<file path="src/rtl/path_player_if.sv">
// Handshake bundle between the path replayer, its path queue and the display sink.
interface path_player_if #(
    parameter int unsigned COORD_W = 4
);
    logic               read_start;
    logic               q_empty;
    logic [1:0]         q_data;
    logic               q_deq;
    logic               move_valid;
    logic               move_ready;
    logic [1:0]         move_dir;
    logic [COORD_W-1:0] pos_x;
    logic [COORD_W-1:0] pos_y;
    logic [7:0]         step_cnt;
    logic               read_path_finished;

    modport master (
        input  read_start, q_empty, q_data, move_ready,
        output q_deq, move_valid, move_dir, pos_x, pos_y, step_cnt, read_path_finished
    );

    modport slave (
        output read_start, q_empty, q_data, move_ready,
        input  q_deq, move_valid, move_dir, pos_x, pos_y, step_cnt, read_path_finished
    );
endinterface

</file>
<file path="src/rtl/path_player.sv">
// Replays a solved maze path from a direction queue, presenting each move
// with its resulting position to a display sink and pacing moves by a hold time.
module path_player #(
    parameter int unsigned COORD_W     = 4,
    parameter int unsigned HOLD_CYCLES = 4
) (
    input  logic          clk,
    input  logic          rst,
    path_player_if.master bus
);

    localparam logic [7:0] HOLD_LOAD = 8'(HOLD_CYCLES - 1);

    typedef enum logic [2:0] {
        IDLE    = 3'd0,
        FETCH   = 3'd1,
        LOAD    = 3'd2,
        PRESENT = 3'd3,
        HOLD    = 3'd4,
        FINISH  = 3'd5
    } state_t;

    state_t             state;
    state_t             state_next;
    logic               armed;
    logic [1:0]         move_dir;
    logic [COORD_W-1:0] pos_x;
    logic [COORD_W-1:0] pos_y;
    logic [7:0]         step_cnt;
    logic [7:0]         hold_cnt;
    logic               q_deq;
    logic               move_valid;
    logic               finished;

    // State register
    always_ff @(posedge clk or posedge rst) begin
        if (rst) state <= IDLE;
        else     state <= state_next;
    end

    // Next-state logic
    always_comb begin
        state_next = state;
        case (state)
            IDLE:    if (bus.read_start && armed) state_next = FETCH;
            FETCH:   state_next = bus.q_empty ? FINISH : LOAD;
            LOAD:    state_next = PRESENT;
            PRESENT: if (bus.move_ready) state_next = HOLD;
            HOLD:    if (hold_cnt == 8'd0) state_next = FETCH;
            FINISH:  state_next = IDLE;
            default: state_next = IDLE;
        endcase
    end

    // Strobes decoded from the current state; q_deq is gated by the live empty flag
    always_comb begin
        q_deq      = 1'b0;
        move_valid = 1'b0;
        finished   = 1'b0;
        case (state)
            FETCH:   q_deq      = ~bus.q_empty;
            PRESENT: move_valid = 1'b1;
            FINISH:  finished   = 1'b1;
            default: ;
        endcase
    end

    // Move data, position, step count and hold timer
    always_ff @(posedge clk or posedge rst) begin
        if (rst) begin
            armed    <= 1'b0;
            move_dir <= 2'b00;
            pos_x    <= '0;
            pos_y    <= '0;
            step_cnt <= 8'd0;
            hold_cnt <= 8'd0;
        end else begin
            case (state)
                IDLE: begin
                    // A start level must be seen low before it can trigger a new replay
                    if (!bus.read_start) begin
                        armed <= 1'b1;
                    end else if (armed) begin
                        armed    <= 1'b0;
                        pos_x    <= '0;
                        pos_y    <= '0;
                        step_cnt <= 8'd0;
                    end
                end
                LOAD: begin
                    move_dir <= bus.q_data;
                    case (bus.q_data)
                        2'b00:   pos_y <= pos_y - COORD_W'(1);
                        2'b01:   pos_x <= pos_x + COORD_W'(1);
                        2'b10:   pos_x <= pos_x - COORD_W'(1);
                        default: pos_y <= pos_y + COORD_W'(1);
                    endcase
                end
                PRESENT: begin
                    if (bus.move_ready) begin
                        if (step_cnt != 8'hFF) step_cnt <= step_cnt + 8'd1;
                        hold_cnt <= HOLD_LOAD;
                    end
                end
                HOLD: begin
                    if (hold_cnt != 8'd0) hold_cnt <= hold_cnt - 8'd1;
                end
                default: ;
            endcase
        end
    end

    assign bus.q_deq              = q_deq;
    assign bus.move_valid         = move_valid;
    assign bus.move_dir           = move_dir;
    assign bus.pos_x              = pos_x;
    assign bus.pos_y              = pos_y;
    assign bus.step_cnt           = step_cnt;
    assign bus.read_path_finished = finished;

endmodule

</file>
<file path="src/flat_wrapper.sv">
// flat-port wrapper written by rule: the top's interface ports become plain ports
module path_player_flat 
#(
    parameter int unsigned COORD_W     = 4,
    parameter int unsigned HOLD_CYCLES = 4
)
  (clk, rst, bus_read_start, bus_q_empty, bus_q_data, bus_move_ready, bus_q_deq, bus_move_valid, bus_move_dir, bus_pos_x, bus_pos_y, bus_step_cnt, bus_read_path_finished);
  path_player_if #(.COORD_W(COORD_W)) bus_i ();
  input  logic clk;
  input  logic rst;
  input wire logic [$bits(bus_i.read_start)-1:0] bus_read_start;
  input wire logic [$bits(bus_i.q_empty)-1:0] bus_q_empty;
  input wire logic [$bits(bus_i.q_data)-1:0] bus_q_data;
  input wire logic [$bits(bus_i.move_ready)-1:0] bus_move_ready;
  output wire logic [$bits(bus_i.q_deq)-1:0] bus_q_deq;
  output wire logic [$bits(bus_i.move_valid)-1:0] bus_move_valid;
  output wire logic [$bits(bus_i.move_dir)-1:0] bus_move_dir;
  output wire logic [$bits(bus_i.pos_x)-1:0] bus_pos_x;
  output wire logic [$bits(bus_i.pos_y)-1:0] bus_pos_y;
  output wire logic [$bits(bus_i.step_cnt)-1:0] bus_step_cnt;
  output wire logic [$bits(bus_i.read_path_finished)-1:0] bus_read_path_finished;
  assign bus_i.read_start = bus_read_start;
  assign bus_i.q_empty = bus_q_empty;
  assign bus_i.q_data = bus_q_data;
  assign bus_i.move_ready = bus_move_ready;
  assign bus_q_deq = bus_i.q_deq;
  assign bus_move_valid = bus_i.move_valid;
  assign bus_move_dir = bus_i.move_dir;
  assign bus_pos_x = bus_i.pos_x;
  assign bus_pos_y = bus_i.pos_y;
  assign bus_step_cnt = bus_i.step_cnt;
  assign bus_read_path_finished = bus_i.read_path_finished;
  path_player #(.COORD_W(COORD_W), .HOLD_CYCLES(HOLD_CYCLES)) u_core (.clk(clk), .rst(rst), .bus(bus_i));
endmodule
</file>
<file path="config.mk">
export PLATFORM = asap7
export DESIGN_NAME = path_player_flat
export DESIGN_NICKNAME = d
export VERILOG_FILES = /design/src/rtl/path_player_if.sv /design/src/rtl/path_player.sv /design/src/flat_wrapper.sv
export SDC_FILE = /design/constraint.sdc
export NUM_CORES = 1
export LEC_CHECK = 0
export BUFFER_PORTS_ARGS = -buffer_cell BUFx2_ASAP7_75t_R
export CORE_ASPECT_RATIO = 1.1
export CORE_MARGIN = 2
export CORE_UTILIZATION = 38
export CORNER = WC
export CTS_CLUSTER_DIAMETER = 5
export CTS_CLUSTER_SIZE = 28
export DETAILED_ROUTE_END_ITERATION = 12
export PLACE_DENSITY_LB_ADDON = 0.1
export RECOVER_POWER = 50
export SYNTH_ARGS = -nofsm -noshare
export SYNTH_HDL_FRONTEND = slang
export SYNTH_SLANG_ARGS = --single-unit
</file>
<file path="constraint.sdc">
# times in ps, capacitances in fF
create_clock -name clk -period 410 [get_ports clk]
set_input_delay 82 -clock clk [delete_from_list [all_inputs] [get_ports clk]]
set_output_delay 82 -clock clk [all_outputs]
set_load 1 [all_outputs]
</file>
# Word level (Yosys, flattened, before mapping)

Cells that the tools add are included.

Bits in registers: 30
Bits of input ports: 7
Logic and storage cells: 68
Output and inout bits: 21

Reduce and logical (&&, ||, !) cells: 14
Equal/unequal tests: 17
$add $sub $neg: 6
Bitwise operators: 1
Muxes and demuxes: 23

Operators by type and width:

| cell                  | count |
|---|---|
| $mux W8               | 6 |
| $pmux W4 S2           | 4 |
| $pmux W8 S2           | 2 |
| $pmux W3 S5           | 1 |
| $mux W3               | 4 |
| $ne A2 B1 Y1 const B  | 5 |
| $add A4 B1 Y4 const B | 2 |
| $add A8 B1 Y8 const B | 1 |
| $logic_not A8 Y1      | 1 |
| $mux W4               | 2 |
| $ne A8 B8 Y1 const B  | 1 |
| $reduce_and A4 Y1     | 2 |
| $reduce_bool A8 Y1    | 1 |
| $sub A4 B1 Y4 const B | 2 |
| $sub A8 B1 Y8 const B | 1 |
| $eq A3 B2 Y1 const B  | 2 |
| $eq A3 B3 Y1 const B  | 2 |
| $ne A2 B2 Y1 const B  | 3 |
| $reduce_and A3 Y1     | 2 |
| $reduce_bool A2 Y1    | 3 |
| $reduce_and A5 Y1     | 1 |
| $mux W1               | 4 |
| $eq A3 B1 Y1 const B  | 1 |
| $logic_not A3 Y1      | 1 |
| 7 further kinds       | 7 |

# Longest topological paths before layout

Gate-level depths: netlist of run 1.

Depth after elaboration: 4
Depth in mapped cells: 7
Depth with buffers taken out: 6

# Worst setup path before layout of run 1

Ideal clock, no wire load.

Path type: register to register
From: register u_core.hold_cnt[5]
To: register u_core.hold_cnt[3]
Arrival: 368.2 ps
Path buffers: 0
Stages on the path, launching flop included: 6
Data required time: 372.0 ps
Library setup time: 38.0 ps
Clock period less this slack: 406.2 ps
Setup slack: 3.8 ps
Cell sequence: DFFASRHQNx1 -> AND5x1 -> AOI211x1 -> AO21x2 -> OA211x2 -> AOI21x1

Cells in the longest elaborated chain, start to end: 3

Ends and longest elaborated chain:

| item                        | RTL line           | source |
|---|---|---|
| start: declaration          | path_player.sv:30  | `logic [7:0] hold_cnt;` |
| start signal: assignment    | path_player.sv:106 | `if (hold_cnt != 8'd0) hold_cnt <= hold_cnt - 8'd1;` |
| $reduce_bool A8 Y1          | path_player.sv:106 |  |
| $ne A2 B1 Y1 (no line)      | --                 |  |
| $reduce_and A3 Y1 (no line) | --                 |  |

No other way between the ends.
A chain may end at the register's enable or synchronous reset.

# Worst setup path in the final report of run 1

From: register u_core.state[0]
To: output bus_q_deq

Cells in the longest elaborated chain, start to end: 2

Ends and longest elaborated chain:

| item                     | RTL line           | source |
|---|---|---|
| start: declaration       | path_player.sv:23  | `state_t state;` |
| start signal: assignment | path_player.sv:38  | `else state <= state_next;` |
| $eq A3 B1 Y1             | path_player.sv:60  | `case (state)` |
| $mux W1                  | path_player.sv:60  |  |
| end: declaration         | flat_wrapper.sv:15 | `output wire logic [$bits(bus_i.q_deq)-1:0] bus_q_deq;` |

No other way between the ends.

==> results of run 1 <==
-- through the flow --
| stage | setup slack (ps) | cells | setup TNS, ps |
|---|---|---|---|
| floorplan | 3.799 | 230 | 0 |
| global placement | 16.90 | 331 | 0 |
| detailed placement | 10.19 | 331 | 0 |
| CTS | -4.030 | 346 | -4.030 |
| global route | -10.08 | 350 | -10.41 |
| finish | 5.858 | 350 | 0 |
-- flip-flops by register name, summed over array words and instances, names as in the netlist --
register	count
u_core.armed	1
u_core.bus.move_dir	2
u_core.bus.pos_x	4
u_core.bus.pos_y	4
u_core.bus.step_cnt	8
u_core.hold_cnt	8
u_core.state	3
-- area by class of cell --
cell class / instances / area, sq um
multi-input cells: 131 / 13.68
tie cells: 30 / 1.312
flip-flops and latches: 30 / 11.37
fillers: 402 / 34.04
clock buffers: 8 / 0.8165
inverters: 33 / 1.458
well taps: 64 / 1.866
repair buffers: 54 / 4.039
-- cells in the mapped netlist, drive strengths merged, types with 3 or more instances --
master,instances
AND3,9
OA21,12
OAI21,7
XNOR2,3
AND2,5
AOI21,6
OR2,4
BUF,6
AO21,24
NAND2,13
DFFASRHQN,30
OR3,11
OA211,3
OR4,5
NOR2,9
INV,33
AND4,5
-- worst paths after layout --
kind	end	slack, ps	startpoint	cells past startpoint
max in group asynchronous	u_core.bus.step_cnt[1]	222	rst	2
min	u_core.armed	57	bus_read_start	3
max	bus_q_deq	6	u_core.state[0]	4
max reg2reg	u_core.state[0]	11	u_core.state[0]	7
min reg2reg	u_core.hold_cnt[7]	88	u_core.hold_cnt[7]	1
min in group asynchronous	u_core.bus.pos_x[1]	112	rst	2
-- critical path, cell delays in order, from the launching register on --
cell	delay (ps)
DFFASRHQNx1	111
BUFx3	42
INVx2	14
AND4x1	49
BUFx3	31
-- metal layers --
layer  part of all wire  global-route usage  vias to the layer above
M7                    0                   0                        -
M6                    0                   0                        0
M3                 0.47             0.08037                       91
M4                0.093             0.01751                       18
M1                    -                   -                      816
M2                 0.41             0.09774                     1124
M5                0.032             0.01109                        0
-- power groups by stage --
stage	logic (uW)	clock network (uW)	registers [uW]
floorplan	154	0	120
global placement	195	0	124
detailed placement	196	0	124
CTS	210	50.5	119
global route	228	52.5	121
finish	215	49.4	118
-- logic make-up after synthesis --
| group | Yosys count | share of synthesized area |
|---|---|---|
| flops | 30 | 0.4223 |
| xor+xnor | 4 | 0.02382 |
| fa+ha+maj | 2 | 0.01516 |
| other cells | 1 | 0.001624 |
| compound gates | 59 | 0.2301 |
| buf+inv | 39 | 0.07255 |
| simple gates | 66 | 0.2344 |
-- what timing repair did --
action	in CTS	in global routing
resized for setup	3	4
setup buffers	7	4
pin swaps	0	2
setup endpoints to repair	3	14
-- cells in the final DEF, fill, tap and decap left out, drive strengths merged, types with 4 or more instances in the layout --
cell type,count
OR4,5
AOI21,6
NOR2,9
AND3,9
AND2,5
TIEHI,30
BUF,62
NAND2,13
AND4,5
OAI21,7
AO21,24
OA21,12
OR3,11
OR2,4
DFFASRHQN,30
INV,33
==> summary.md, run 1 <==
| Metric | Value |
|---|---|
| Peak VDD IR | 2443 uV |
| Flop pwr share | 0.310 |
| Hold Buf Count CTS | 0 |
| Final setup viols | 0 |
| First-pass GRT wire length | approximately 870 um |
| CTS Buffer Depth | 2 |
| CTS tree | done |
| Largest net degree at the start of global routing | 31 |
| Max frequency | 2.474 GHz |
| Iteration-0 DRC Markers | 62 |
| Gr usage total | 0.04241 |
| Die Footprint | 154.3 sq um |
| Gate power share | 0.561 |
| WL M4 | around 50 um |
| M3 wire len | about 250 um |
| Starting Density | 0.3926 |
| Slew HR | -0.2823 |
| Hpwl dp | 408.2 um |
| Worst skew pair latency | roughly 75 ps |
| Cell Pwr Density | between 10,000 and 15,000 nW/um^2 |
| Register bit total from synthesis | 30 |
| WL M2 | 218 um |
| Net Switching | 151.0 uW |
| Area contributors post-synth | DFFASRHQNx1 (42%), AO21x1 (7.5%), INVx1 (5.4%), OA21x2 (4.5%), NAND2x1 (4.2%) |
| DRT antenna net count | 0 |
| Seq/Total Area, Yosys | 0.4223 |
| Share of the synthesized area in the top cell type | 0.4223 |
| Share of cells above drive strength 1 | 0.3322 |
| Synth Flop Type | DFFASRHQNx1 |
| Placed cell areas | between 30 and 40 sq um |
| DIE HEIGHT | 12.83 um |
| IO Port Bufs | 27 |
| DRC viols | 0 |
| Max-cap violation count | 0 |
| Minimum clock period | 404.1 ps |
| P&R area growth vs syn | 28.26% |
| Vias per cell | 5.854 |
| RePlAce Congestion | 0.5516 |
| Skew final | 6.777 ps |
| Vias in the first global route | roughly 1,900 |
| Synth unique cells | 30 |
| Io pins | 28 |
| CP Max Fanout | 3 |
| Status | finished, violations left |
| Mean Syn Cell Area | 0.1340 sq um |
| Final Cell Area | 34.54 sq um |
| DR vias | 2,049 |
| RSZ-0062 raised after global routing | true |
| Clk pwr share | 0.129 |
| Core area | between 60 and 70 sq um |
| Worst Max-Slew Pin Slew | 410.3 ps |
| Req. time, crit path | 328 ps |
| Final slew viol count | 31 |
| # diodes | 0 |
| Critical Path Source Type | register |
| Failing checks | slew limit |
| Cells after synthesis | 201 |
| Hold crit path type | primary input to register |
| Synth Cell Area | 26.93 sq um |
| Lkg Pwr | 0.3429 uW |
| Num CTS Buffers | 5 |
| Cell taking the most area after synthesis | DFFASRHQNx1 |
| Capturing element type of the critical path | output pin |
| Cell Rows | 32 |
| Die W | approximately 12 um |
| Period utilization | 0.9857 |
| Worst path arrival time | 322 ps |
| Htree depth | 2 |
| Root Driver | BUFx2 |
| Finished Core Util | 0.5036 |
| Fin. Hold Viols | 0 |
| Routed WL | 536 um |
| Sw Ratio | 0.3947 |
| P_int | 231.2 uW |
| # clock sinks | 30 |
| Layout Nets | 294 |
| Drt first pass iters | 3 |
| Hold slack | 56.77 ps |
| Worst-path clk slew | 47 ps |
| Wire per inst | 1.531 um |
| Total power | 382.5 uW |
| Gr ovfl total | 0 |
| Synth Warn # | 1 |
| Post-synth ARST share | 1.000 |
| CP Class | register to output pin |
Note: power is estimated with default switching activity, not from simulation.
==> inputs of run 2 (changes only) <==
--- a/config.mk
+++ b/config.mk
@@ -13,7 +13,7 @@
 export CTS_CLUSTER_DIAMETER = 5
 export CTS_CLUSTER_SIZE = 28
 export DETAILED_ROUTE_END_ITERATION = 12
-export PLACE_DENSITY_LB_ADDON = 0.1
+export PLACE_DENSITY = 0.7
 export RECOVER_POWER = 50
 export SYNTH_ARGS = -nofsm -noshare
 export SYNTH_HDL_FRONTEND = slang
==> constraint.sdc (replaced) <==
# times in ps, capacitances in fF
create_clock -name clk -period 410 [get_ports clk]
set_input_delay 102.5 -clock clk [delete_from_list [all_inputs] [get_ports clk]]
set_output_delay 102.5 -clock clk [all_outputs]
set_load 1 [all_outputs]
==> run 2 against run 1 <==
Net effect: the flow finishes with violations (slew limit, setup timing); core utilization increased by 0.23 points; final area increased by 0.46%; sequential cell count unchanged; critical endpoint unchanged; largest cell class unchanged.
==> summary.md, run 2 (same netlist as run 1, synthesis figures left out) <==
| Metric | Value |
|---|---|
| Commonest non-fill, non-tap cells in the layout | BUFx2 (49), INVx1 (31), DFFASRHQNx1 (30), TIEHIx1 (30), AO21x1 (23) |
| Total power | 387.2 uW |
| Gr usage total | 0.04125 |
| Vias in the first global route | 1,797 |
| DIE HEIGHT | 12.83 um |
| Gr ovfl total | 0 |
| CP Class | register to output pin |
| CTS Buffer Depth | 2 |
| Critical Path Source Type | register |
| CTS tree | done |
| Max frequency | 2.412 GHz |
| Iteration-0 DRC Markers | 45 |
| First-pass GRT wire length | 835 um |
| Skew final | 7.308 ps |
| Die Footprint | roughly 150 sq um |
| Vias per cell | 5.948 |
| P&R area growth vs syn | 28.86% |
| Worst skew pair latency | 75 ps |
| Lkg Pwr | 0.3499 uW |
| Largest registers | u_core.bus.step_cnt x8, u_core.hold_cnt x8 |
| Routed WL | roughly 530 um |
| RSZ-0062 raised after global routing | true |
| Core area | between 60 and 70 sq um |
| Final slew viol count | 31 |
| Cell Rows | 32 |
| Worst path arrival time | 312 ps |
| DRC viols | 0 |
| Status | finished, violations left |
| Placed cell areas | 32.70 sq um |
| Starting Density | 0.3926 |
| Final cell count without fillers | 348 |
| Worst Max-Slew Pin Slew | between 300 and 400 ps |
| Io pins | 28 |
| Hold crit path type | primary input to register |
| Hpwl dp | roughly 400 um |
| Worst setup margin | -4.579 ps |
| # clock sinks | 30 |
| Final Cell Area | between 30 and 40 sq um |
| Req. time, crit path | 308 ps |
| Htree depth | 2 |
| Slew HR | -0.2153 |
| Num CTS Buffers | 5 |
| Layout Nets | ~290 |
| Minimum clock period | 414.6 ps |
| DP Worst Slack | 11.39 ps |
| Wire per inst | 1.509 um |
| Final setup viols | 1 |
| Drt first pass iters | 3 |
| Capturing element type of the critical path | output pin |
| Period utilization | 1.011 |
| Layout fillers | 399 |
| Root Driver | BUFx2 |
| Failing checks | slew limit, setup timing |
| CP Max Fanout | 3 |
| DR vias | between 2,000 and 2,500 |
| Fin. Hold Viols | 0 |
| Peak VDD IR | 2369 uV |
| Largest net degree at the start of global routing | 31 |
| IO Port Bufs | 27 |
| Cells after DPL | 331 |
| Cell Pwr Density | 11,160 nW/um^2 |
| Share of cells above drive strength 1 | 0.3345 |
| Die W | 12.03 um |
| Worst-path clk slew | 47 ps |
| RePlAce Congestion | 0.5586 |
| Most common cell after layout, fill and taps aside | BUFx2 |
| DRT antenna net count | 0 |
| # diodes | 0 |
| Max-cap violation count | 0 |
[run 2: changes by cell type in the layout (fill, tap and decap cells not counted), sizes merged]
cell / previous run / this run
BUF: 62 / 60
[run 2: critical path, cell delays in order, from the launching register on]
cell         delay, ps
DFFASRHQNx1        100
BUFx3               41
INVx3               14
AND4x1              52
BUFx3               31
[run 2: final timing paths]
| path | slack (ps) | startpoint | endpoint | cells after the start |
|---|---|---|---|---|
| hold / removal | 71 | bus_read_start | u_core.armed | 3 |
| min in group asynchronous | 125 | rst | u_core.bus.pos_x[3] | 2 |
| max in group asynchronous | 209 | rst | u_core.hold_cnt[2] | 2 |
| setup reg to reg | 8 | u_core.state[1] | u_core.bus.step_cnt[6] | 6 |
| setup / recovery | -5 | u_core.state[0] | bus_q_deq | 4 |
| hold reg to reg | 87 | u_core.hold_cnt[7] | u_core.hold_cnt[7] | 1 |
[run 2: metrics by stage]
| step | setup TNS (ps) | hold WS (ps) | util |
|---|---|---|---|
| 2_1_floorplan | 0 | 80.29 | - |
| 3_3_place_gp | 0 | 85.55 | 0.4768 |
| 3_5_place_dp | 0 | 87.66 | 0.4768 |
| 4_1_cts | -16.94 | 69.60 | 0.4968 |
| 5_1_grt | -28.54 | 69.13 | 0.5060 |
| 6_report | -4.579 | 71.49 | 0.5060 |
[run 2: cell type report]
cell class              instances  area, sq um  share of cell area
clock buffers                   8       0.8165             0.02353
flip-flops and latches         30        11.37              0.3277
repair buffers                 52        4.097              0.1181
inverters                      33        1.502             0.04328
well taps                      64        1.866             0.05378
multi-input cells             131        13.73              0.3958
tie cells                      30        1.312             0.03782
[run 2: power breakdown]
group          total (uW)  leakage (uW)  switching (uW)  internal [uW]
Combinational         221         0.272             107            113
Clock                48.9        0.0132            23.0           25.9
Sequential            118        0.0645            22.9           94.8
Total                 387         0.350             153            234
[run 2: routing by layer]
layer	vias to the layer above	part of all wire	track usage	wire (um)
M5	0	0.042	0.01664	22
M2	1130	0.38	0.08830	197
M6	0	0	0	0
M7	-	0	0	0
M1	812	-	-	-
M4	20	0.074	0.01396	39
M3	108	0.51	0.08214	266
[run 2: repair_timing]
item / 4_1_cts / 5_1_grt
setup endpoints to repair: 3 / 8
pin swaps: 0 / 2
resized for setup: 11 / 5
hold buffers: 0 / 0
setup buffers: 3 / 6
==> inputs of run 3 (changes only) <==
--- a/config.mk
+++ b/config.mk
@@ -5,6 +5,7 @@
 export SDC_FILE = /design/constraint.sdc
 export NUM_CORES = 1
 export LEC_CHECK = 0
+export ABC_AREA = 1
 export BUFFER_PORTS_ARGS = -buffer_cell BUFx2_ASAP7_75t_R
 export CORE_ASPECT_RATIO = 1.1
 export CORE_MARGIN = 2
==> run 3 against run 2 <==
Net effect: the run still ends with slew limit, setup timing unresolved; die area up 12%; sequential share of layout area down 4.0 points; register-to-register slack better by 9 ps; clock skew is 0.16 ps lower; power fell by 73%; combinational power fell by 96%; core utilization fell by 0.82 points; via count is 2.7% higher; clock-buffer cell count is the same; cell count up 11%; critical path depth unchanged; critical path type unchanged.
==> summary.md, run 3 <==
| Metric | Value |
|---|---|
| Status | finished, violations left |
| Failing checks | slew limit, setup timing |
| Skew final | just over 7 ps |
| Hold Buf Count CTS | 0 |
| Critical Path Source Type | register |
| Die W | 12.70 um |
| Register bit total from synthesis | 30 |
| Cell taking the most area after synthesis | DFFASRHQNx1 |
| Peak VDD IR | 981.1 uV |
| Largest registers | u_core.bus.step_cnt x8, u_core.hold_cnt x8 |
| Area contributors post-synth | DFFASRHQNx1 (36%), OAI21x1 (10%), NAND2x1 (8.0%), NAND3x1 (6.6%), XOR2x2 (6.1%) |
| Synth unique cells | 26 |
| Max frequency | ~2.4 GHz |
| Starting Density | 0.3987 |
| Gr usage total | 0.03958 |
| Cell Pwr Density | 2668 nW/um^2 |
| Worst Max-Slew Pin Slew | approximately 410 ps |
| Io pins | 28 |
| Most common cell after layout, fill and taps aside | BUFx2 |
| Max-cap violation count | 0 |
| DR vias | 2,125 |
| Drt first pass iters | 3 |
| CP Max Fanout | 3 |
| Wire per inst | 1.426 um |
| Commonest non-fill, non-tap cells in the layout | BUFx2 (47), INVx1 (39), DFFASRHQNx1 (30), TIEHIx1 (30), NAND2x1 (29) |
| Most common cell in the netlist | INVx1 |
| Post-synth ARST share | 1.000 |
| P&R area growth vs syn | 24.85% |
| Synth Cell Area | approximately 32 sq um |
| Routed WL | 549 um |
| Root Driver | BUFx2 |
| Share of the synthesized area in the top cell type | 0.3596 |
| Top cells by count, synth | INVx1 (40), DFFASRHQNx1 (30), NAND2x1 (29), OAI21x1 (27), NAND3x1 (13) |
| DRC viols | 0 |
| Worst skew pair latency | 75 ps |
| DRT antenna net count | 0 |
| RePlAce Congestion | between 0.5 and 0.6 |
| CTS Buffer Depth | 2 |
| Capturing element type of the critical path | output pin |
| Largest net degree at the start of global routing | 31 |
| First-pass GRT wire length | roughly 900 um |
| CTS tree | done |
| Cell Rows | 34 |
| Core area | 79.32 sq um |
| Hpwl dp | 419 um |
| # clock sinks | 30 |
| Worst setup margin | -12.23 ps |
| Worst-path clk slew | 46 ps |
| Gr ovfl total | 0 |
| Post-Route Setup TNS | -19.04 ps |
| Die Footprint | around 170 sq um |
| Hold crit path type | primary input to register |
| Iteration-0 DRC Markers | 46 |
| Synth Flop Type | DFFASRHQNx1 |
| Vias in the first global route | just under 2,000 |
| RSZ-0062 raised after global routing | true |
| Final setup viols | 2 |
| Period utilization | 1.030 |
| Fin. Hold Viols | 0 |
| Synth Warn # | 1 |
| Seq/Total Area, Yosys | 0.3596 |
| Slew HR | -0.2708 |
| Layout Nets | 325 |
| Vias per cell | about 5.5 |
| Cells after synthesis | 229 |
| CP Class | register to output pin |
| Req. time, crit path | about 310 ps |
| Htree depth | 2 |
| IO Port Bufs | 27 |
| Placed cell areas | 37.09 sq um |
| DIE HEIGHT | 13.57 um |
| Num CTS Buffers | 5 |
| Share of cells above drive strength 1 | 0.3375 |
| Lkg Pwr | 0.4903 uW |
| Final Cell Area | slightly below 40 sq um |
| # diodes | 0 |
| Mean Syn Cell Area | 0.1381 sq um |
| Final slew viol count | 31 |
| Worst path arrival time | 320 ps |
| Minimum clock period | 422.2 ps |
[run 3: changes by cell type after synthesis, moves of 11 or more]
cell	before	now
AO21x1	23	8
OAI21x1	7	27
NAND3x1	1	13
NAND2x1	13	29
XOR2x2	1	12
[run 3: final timing paths]
path	from	endpoint	slack, ps	depth (start not counted)
min in group asynchronous	rst	u_core.bus.step_cnt[0]	133	2
setup / recovery	u_core.state[0]	bus_q_deq	-12	4
hold / removal	bus_read_start	u_core.armed	67	3
max in group asynchronous	rst	u_core.bus.pos_x[1]	202	2
hold reg to reg	u_core.bus.step_cnt[7]	u_core.bus.step_cnt[7]	86	1
setup reg to reg	u_core.hold_cnt[0]	u_core.hold_cnt[5]	17	8
[run 3: critical path, stage by stage, from the launching register on]
cell,delay [ps]
DFFASRHQNx1,112
INVx1,30
AND3x1,44
AND2x2,33
BUFx3,26
[run 3: cell families (layout without fill, tap and decap cells)]
| kind of cell | count (synthesis) | after routing | synth area share |
|---|---|---|---|
| buf+inv | 46 | 105 | 0.08207 |
| flops | 30 | 30 | 0.3596 |
| fa+ha+maj | 2 | 2 | 0.01291 |
| other cells | 1 | 30 | 0.001383 |
| xor+xnor | 14 | 14 | 0.07100 |
| simple gates | 88 | 88 | 0.3029 |
| compound gates | 48 | 48 | 0.1701 |
[run 3: report_power, final]
group          internal [uW]  switching [uW]
sequential              47.1          0.0296
combinational           2.99            5.41
clock                   25.9            23.4
total                   76.0            28.8
[run 3: repair_timing]
action                     CTS  global route
resized for setup            6             6
hold endpoints to repair     0             0
pin swaps                    4             4
setup buffers               12             3
setup endpoints to repair    4            13
[run 3: layout make-up]
cell class,count,area [sq um]
Sequential cell,30,11.37
Multi-Input combinational cell,152,17.76
Fill cell,435,39.83
Timing Repair Buffer,54,4.301
Tie cell,30,1.312
Inverter,43,1.939
Clock buffer,8,0.8165
Tap cell,68,1.983
[run 3: metrics by stage]
step / setup slack [ps] / cells / hold slack [ps] / util / power (uW)
2_1_floorplan: 19.98 / 258 / 81.14 / - / 55.34
3_3_place_gp: 6.653 / 362 / 84.91 / 0.4676 / 57.45
3_5_place_dp: 1.661 / 362 / 87.37 / 0.4676 / 57.46
4_1_cts: -14.69 / 382 / 63.96 / 0.4917 / 106.1
5_1_grt: -29.93 / 385 / 61.27 / 0.4978 / 108.8
6_report: -12.23 / 385 / 66.60 / 0.4978 / 105.3
[run 3: layer usage]
layer | part of all wire | routed length (um) | vias to the layer above | GRT usage
M7 | 0 | 0 | - | 0
M6 | 0 | 0 | 0 | 0
M5 | 0.026 | 14 | 0 | 0.009508
M4 | 0.098 | 54 | 15 | 0.02073
M3 | 0.48 | 264 | 63 | 0.07599
M2 | 0.39 | 215 | 1191 | 0.08692
M1 | - | - | 856 | -
